==> src/rtl/pipe_skid_register_pkg.sv <==
// Shared types for the elastic pipeline stage register: state encoding and
// the occupancy decode used to register the occupancy output.
package pipe_skid_register_pkg;

  typedef enum logic [1:0] {
    ST_EMPTY = 2'd0,
    ST_BUSY  = 2'd1,
    ST_FULL  = 2'd2
  } state_e;

  function automatic logic [1:0] occ_of(input state_e s);
    case (s)
      ST_BUSY: return 2'd1;
      ST_FULL: return 2'd2;
      default: return 2'd0;
    endcase
  endfunction

endpackage

==> src/rtl/pipe_skid_register.sv <==
// Elastic pipeline stage: valid/ready handshake with a 2-entry skid buffer.
// Every output is a flop, so no combinational path crosses the stage.
module pipe_skid_register
  import pipe_skid_register_pkg::*;
#(
  parameter int unsigned          BUS_SIZE    = 32,
  parameter logic [BUS_SIZE-1:0]  RESET_VALUE = '0
) (
  input  logic                clk,
  input  logic                rst,
  input  logic                flush,
  input  logic [BUS_SIZE-1:0] in_data,
  input  logic                in_valid,
  output logic                in_ready,
  output logic [BUS_SIZE-1:0] out_data,
  output logic                out_valid,
  input  logic                out_ready,
  output logic [1:0]          occupancy
);

  state_e              state_q, state_d;
  logic [BUS_SIZE-1:0] main_q, main_d;
  logic [BUS_SIZE-1:0] skid_q, skid_d;
  logic                in_ready_q;
  logic                out_valid_q;
  logic [1:0]          occ_q;

  logic in_fire;
  logic out_fire;

  assign in_fire  = in_valid & in_ready_q;
  assign out_fire = out_valid_q & out_ready;

  always_comb begin
    state_d = state_q;
    main_d  = main_q;
    skid_d  = skid_q;
    case (state_q)
      ST_EMPTY: begin
        if (in_fire) begin
          state_d = ST_BUSY;
          main_d  = in_data;
        end
      end
      ST_BUSY: begin
        if (in_fire && out_fire) begin
          main_d = in_data;
        end else if (in_fire) begin
          state_d = ST_FULL;
          skid_d  = in_data;
        end else if (out_fire) begin
          state_d = ST_EMPTY;
        end
      end
      ST_FULL: begin
        // in_ready is low here, so the skid beat always drains before new input.
        if (out_fire) begin
          state_d = ST_BUSY;
          main_d  = skid_q;
        end
      end
      default: state_d = ST_EMPTY;
    endcase
    // Bank contents are don't-care after a flush; only the state is forced.
    if (flush) begin
      state_d = ST_EMPTY;
    end
  end

  always_ff @(posedge clk or negedge rst) begin
    if (!rst) begin
      state_q     <= ST_EMPTY;
      main_q      <= RESET_VALUE;
      skid_q      <= RESET_VALUE;
      in_ready_q  <= 1'b1;
      out_valid_q <= 1'b0;
      occ_q       <= '0;
    end else begin
      state_q     <= state_d;
      main_q      <= main_d;
      skid_q      <= skid_d;
      in_ready_q  <= (state_d != ST_FULL);
      out_valid_q <= (state_d != ST_EMPTY);
      occ_q       <= occ_of(state_d);
    end
  end

  assign in_ready  = in_ready_q;
  assign out_valid = out_valid_q;
  assign out_data  = main_q;
  assign occupancy = occ_q;

endmodule

==> config.mk <==
export PLATFORM = asap7
export DESIGN_NAME = pipe_skid_register
export DESIGN_NICKNAME = d
export VERILOG_FILES = /design/src/rtl/pipe_skid_register_pkg.sv /design/src/rtl/pipe_skid_register.sv
export SDC_FILE = /design/constraint.sdc
export NUM_CORES = 1
export LEC_CHECK = 0
export ABC_CLOCK_PERIOD_IN_PS = 250
export BUFFER_PORTS_ARGS = -buffer_cell BUFx2_ASAP7_75t_R
export CAP_MARGIN = 20
export CORE_MARGIN = 1
export CORE_UTILIZATION = 50
export CORNER = TC
export CTS_BUF_LIST = BUFx8_ASAP7_75t_R
export DETAILED_ROUTE_END_ITERATION = 12
export PLACE_DENSITY = 0.74
export REMOVE_ABC_BUFFERS = 1
export SLEW_MARGIN = 25
export SYNTH_ARGS = -nofsm -noshare
export SYNTH_HDL_FRONTEND = slang
export SYNTH_SLANG_ARGS = --single-unit
==> constraint.sdc <==
# times in ps, capacitances in fF
create_clock -name clk -period 250 [get_ports clk]
set_input_delay 50 -clock clk [delete_from_list [all_inputs] [get_ports clk]]
set_output_delay 50 -clock clk [all_outputs]
set_load 3 [all_outputs]
==> impl_results.md <==
- Worst R2R Path Depth: 6
- Clock sink count: 68
- DR DRC count: 0
- Mapped Cells: 380
- Die width: 12.35 um
- Xor/xnor share of the synthesized area: 0%
- Simple-gate share of the synthesized area: 19.59%
- Critical path class: flop to flop
- Drt total wl: 1092 um
- Syn. warnings: 1
- Final hold vios: 0
- Worst-skew pair later-pin latency: 53 ps
- CP Max Fanout: 14
- Power share of the clock group: 22.2%
- WP data required: 284 ps
- Switching part of the total: 34.42%
- Clock Pin Slew Worst Setup and Hold Paths: 15 ps
- Global placement routability congestion: 0.5240
- Fin nets: 567
- PwrDens: 16,140 nW/um2
- Share of layout cells above drive strength 1: 25.84%
- Synth top area cells: DFFASRHQNx1 48%, AND3x1 9.3%, AOI21x1 7.4%, OAI21x1 7.0%, OR4x1 6.3%
- Number of global-route vias before repair: 3,854
- Setup TNS Final: 0 ps
- Syn Area/Cell: 0.1409 um2
- Max Cap Viol: 0
- Drt initial violations: 154
- Status: complete, no violations
- Fraction of post-synthesis cell area in the top cell type by area: 48.16%
- Worst setup endpoint: out_data[20]
- Clk buf depth: 2
- Wire per inst: 1.790 um
- Drt pass-1 iters: 4
- RR Startpoint: occupancy[1]
- TritonCTS buffer count: 9
- Port Buffers: 72
- Sequential share of power: 42.8%
- Leakage Power: 0.04667 uW
- Startpoint Class: flop
- Hold Buf Count CTS: 0
- Worst setup EP type: flop
- Worst VDD drop: 6.252 mV
- Htree depth: 3
- Overflow left after global routing: 0
- Slew Viols, Final: 0
- Synth cell count leaders: 68 x DFFASRHQNx1, 67 x INVx1, 57 x AND3x1, 34 x AOI21x1, 33 x OR4x1
- Setup slack, reg-to-reg: 1 ps
- Tcrit/Tclk final: 99.55%
- Post-synthesis instance area: 53.52 um2
- Die extent in y: 12.35 um
- Peak Freq: 4.018 GHz
- I/O pin count: 73
- Die Area: 152.4 um2
- Starting density of the core: 50.58%
- Vias: 4,035
- Distinct cell type count after synthesis: 26
- Flops & latches, synth: 68
- Main flop type after synthesis: DFFASRHQNx1
- Leading area contributor after synthesis: DFFASRHQNx1
- Count leader, synth: DFFASRHQNx1
- Compound-Gate Fraction of Synth Area: 20.68%
- Total GRT Usage: 9.186%
- Non-Filler Instances: 610
- Diode count: 0
- Worst Tran Pin Value: 76.02 ps
- HPWL after detailed placement: 793.4 um
- Inst Count DP: 590
- Worst path arrival time: 283 ps
- Slowest cell on crit path: DFFASRHQNx1
- Crit-path most repeated cell: BUFx3
- RR Endpoint: out_data[20]
- Routed Antenna Nets: 0
- Seq/Total Area, Yosys: 48.16%
- Core Util, Final: 63.06%
- Adder-cell share of the synthesized area: 0%
- RSZ-0062 raised after global routing: true
- Final Power: 1077 uW
- Hold crit path type: input pin to asynchronous set/reset pin
- Relative slew slack: 76.24%
- Area Overhead vs Synth: 24.68%
- Final worst path period need: 248.9 ps
- Fin Clk Skew: 3.177 ps
- First-pass GRT wire length: 1798 um
- Clock root cell: BUFx8
- Setup crit start: occupancy[1]
- Async SR Flop Fraction: 100.0%
- Pin count of the biggest net entering global routing: 37
- CTS tree: built
- Comb pwr share: 35.0%
- Net Sw Power: 370.6 uW
- Core Footprint: 105.8 um2
- Pint: 706.1 uW
- Endpoints failing setup: 0
- Critical path's largest stage delay: 60 ps
- Main combinational cell family by area after synthesis: compound AO/OA/AOI/OAI gates
- Cells along the critical path: BUFx3, BUFx3, AND5x2, NOR3x2, BUFx6f, OAI21x1
- Via density per instance: 6.615
- Row count: 38
[stage by stage]
step           instance area [um2]  hold slack [ps]  setup WS [ps]
2_1_floorplan                53.45            23.33         -210.9
3_3_place_gp                 64.15            56.95          4.743
3_5_place_dp                 64.15            57.77          1.832
4_1_cts                      66.35            5.484         0.6449
5_1_grt                      66.73            4.887         -3.583
6_report                     66.73            4.838          1.116
[power by group through the flow]
stage	clock, uW	sequential, uW	combinational, uW
after global placement	0	466	367
after floorplan	0	466	257
after detailed placement	0	468	371
final	239	461	377
after CTS	242	461	375
after global routing	252	466	397
[kinds of logic after synthesis]
kind of cell	after synthesis
and+or+nand+nor	107
AOI/OAI and AO/OA	102
buffers and inverters	102
DFF	68
other	1
[what timing repair did]
action,in CTS,in global routing
setup endpoints to repair,2,43
pin swaps,0,1
resized for setup,1,5
setup buffers,3,2
[layer usage]
layer	share of wire (%)	routed length [um]	track usage, %
M2	33	363	19.45
M3	50	544	18.93
M4	12	133	2.751
M5	4.6	50	3.996
M6	0	0	0
M7	0	0	0
[how the worst min path moves through the flow]
stage,slack [ps],cells past startpoint,end
global route,5,1,out_data[17]
finish,5,1,skid_q[22]
floorplan,23,0,in_ready
global placement,57,1,skid_q[31]
detailed placement,58,1,skid_q[31]
CTS,5,1,out_data[15]
[flip-flops by register name, indices dropped and copies added (netlist names)]
| signal | count |
|---|---|
| out_valid | 1 |
| state_q | 1 |
| skid_q | 32 |
| out_data | 32 |
| occupancy | 1 |
| in_ready | 1 |
[area by class of cell]
type	instances	area (um2)
clock buffers	9	1.575
clock inverters	6	0.3062
fillers	592	39.09
inverters	70	3.164
multi-input cells	209	21.55
flip-flops and latches	68	25.78
well taps	76	2.216
tie cells	68	2.974
repair buffers	104	9.171
[layout by cell type, fill, tap and decap left out]
cell	Yosys	final
INVx2	1	3
AND3x4	1	1
AND3x1	57	57
NOR3x2	1	1
NAND2x2	1	1
INVx4	1	1
BUFx8	0	9
OR3x1	7	7
INVx3	1	2
AOI21x1	34	34
BUFx3	4	16
INVx1	67	70
AND2x2	3	3
AO21x1	25	25
BUFx2	24	71
BUFx4f	1	2
OAI21x1	32	32
AND5x2	1	1
BUFx10	0	1
OA21x2	9	9
OR4x1	33	33
AND4x2	2	2
OA211x2	1	1
NAND2x1	1	1
BUFx6f	0	13
AOI22x1	1	1
TIEHIx1	1	68
DFFASRHQNx1	68	68
BUFx12f	3	1
[critical path, delay by kind of cell (launching register included)]
kind / cells / cell delay (ps)
flops: 1 / 60
compound gates: 1 / 18
simple gates: 2 / 74
buf+inv: 3 / 73
(Power assumes the default switching activity.)
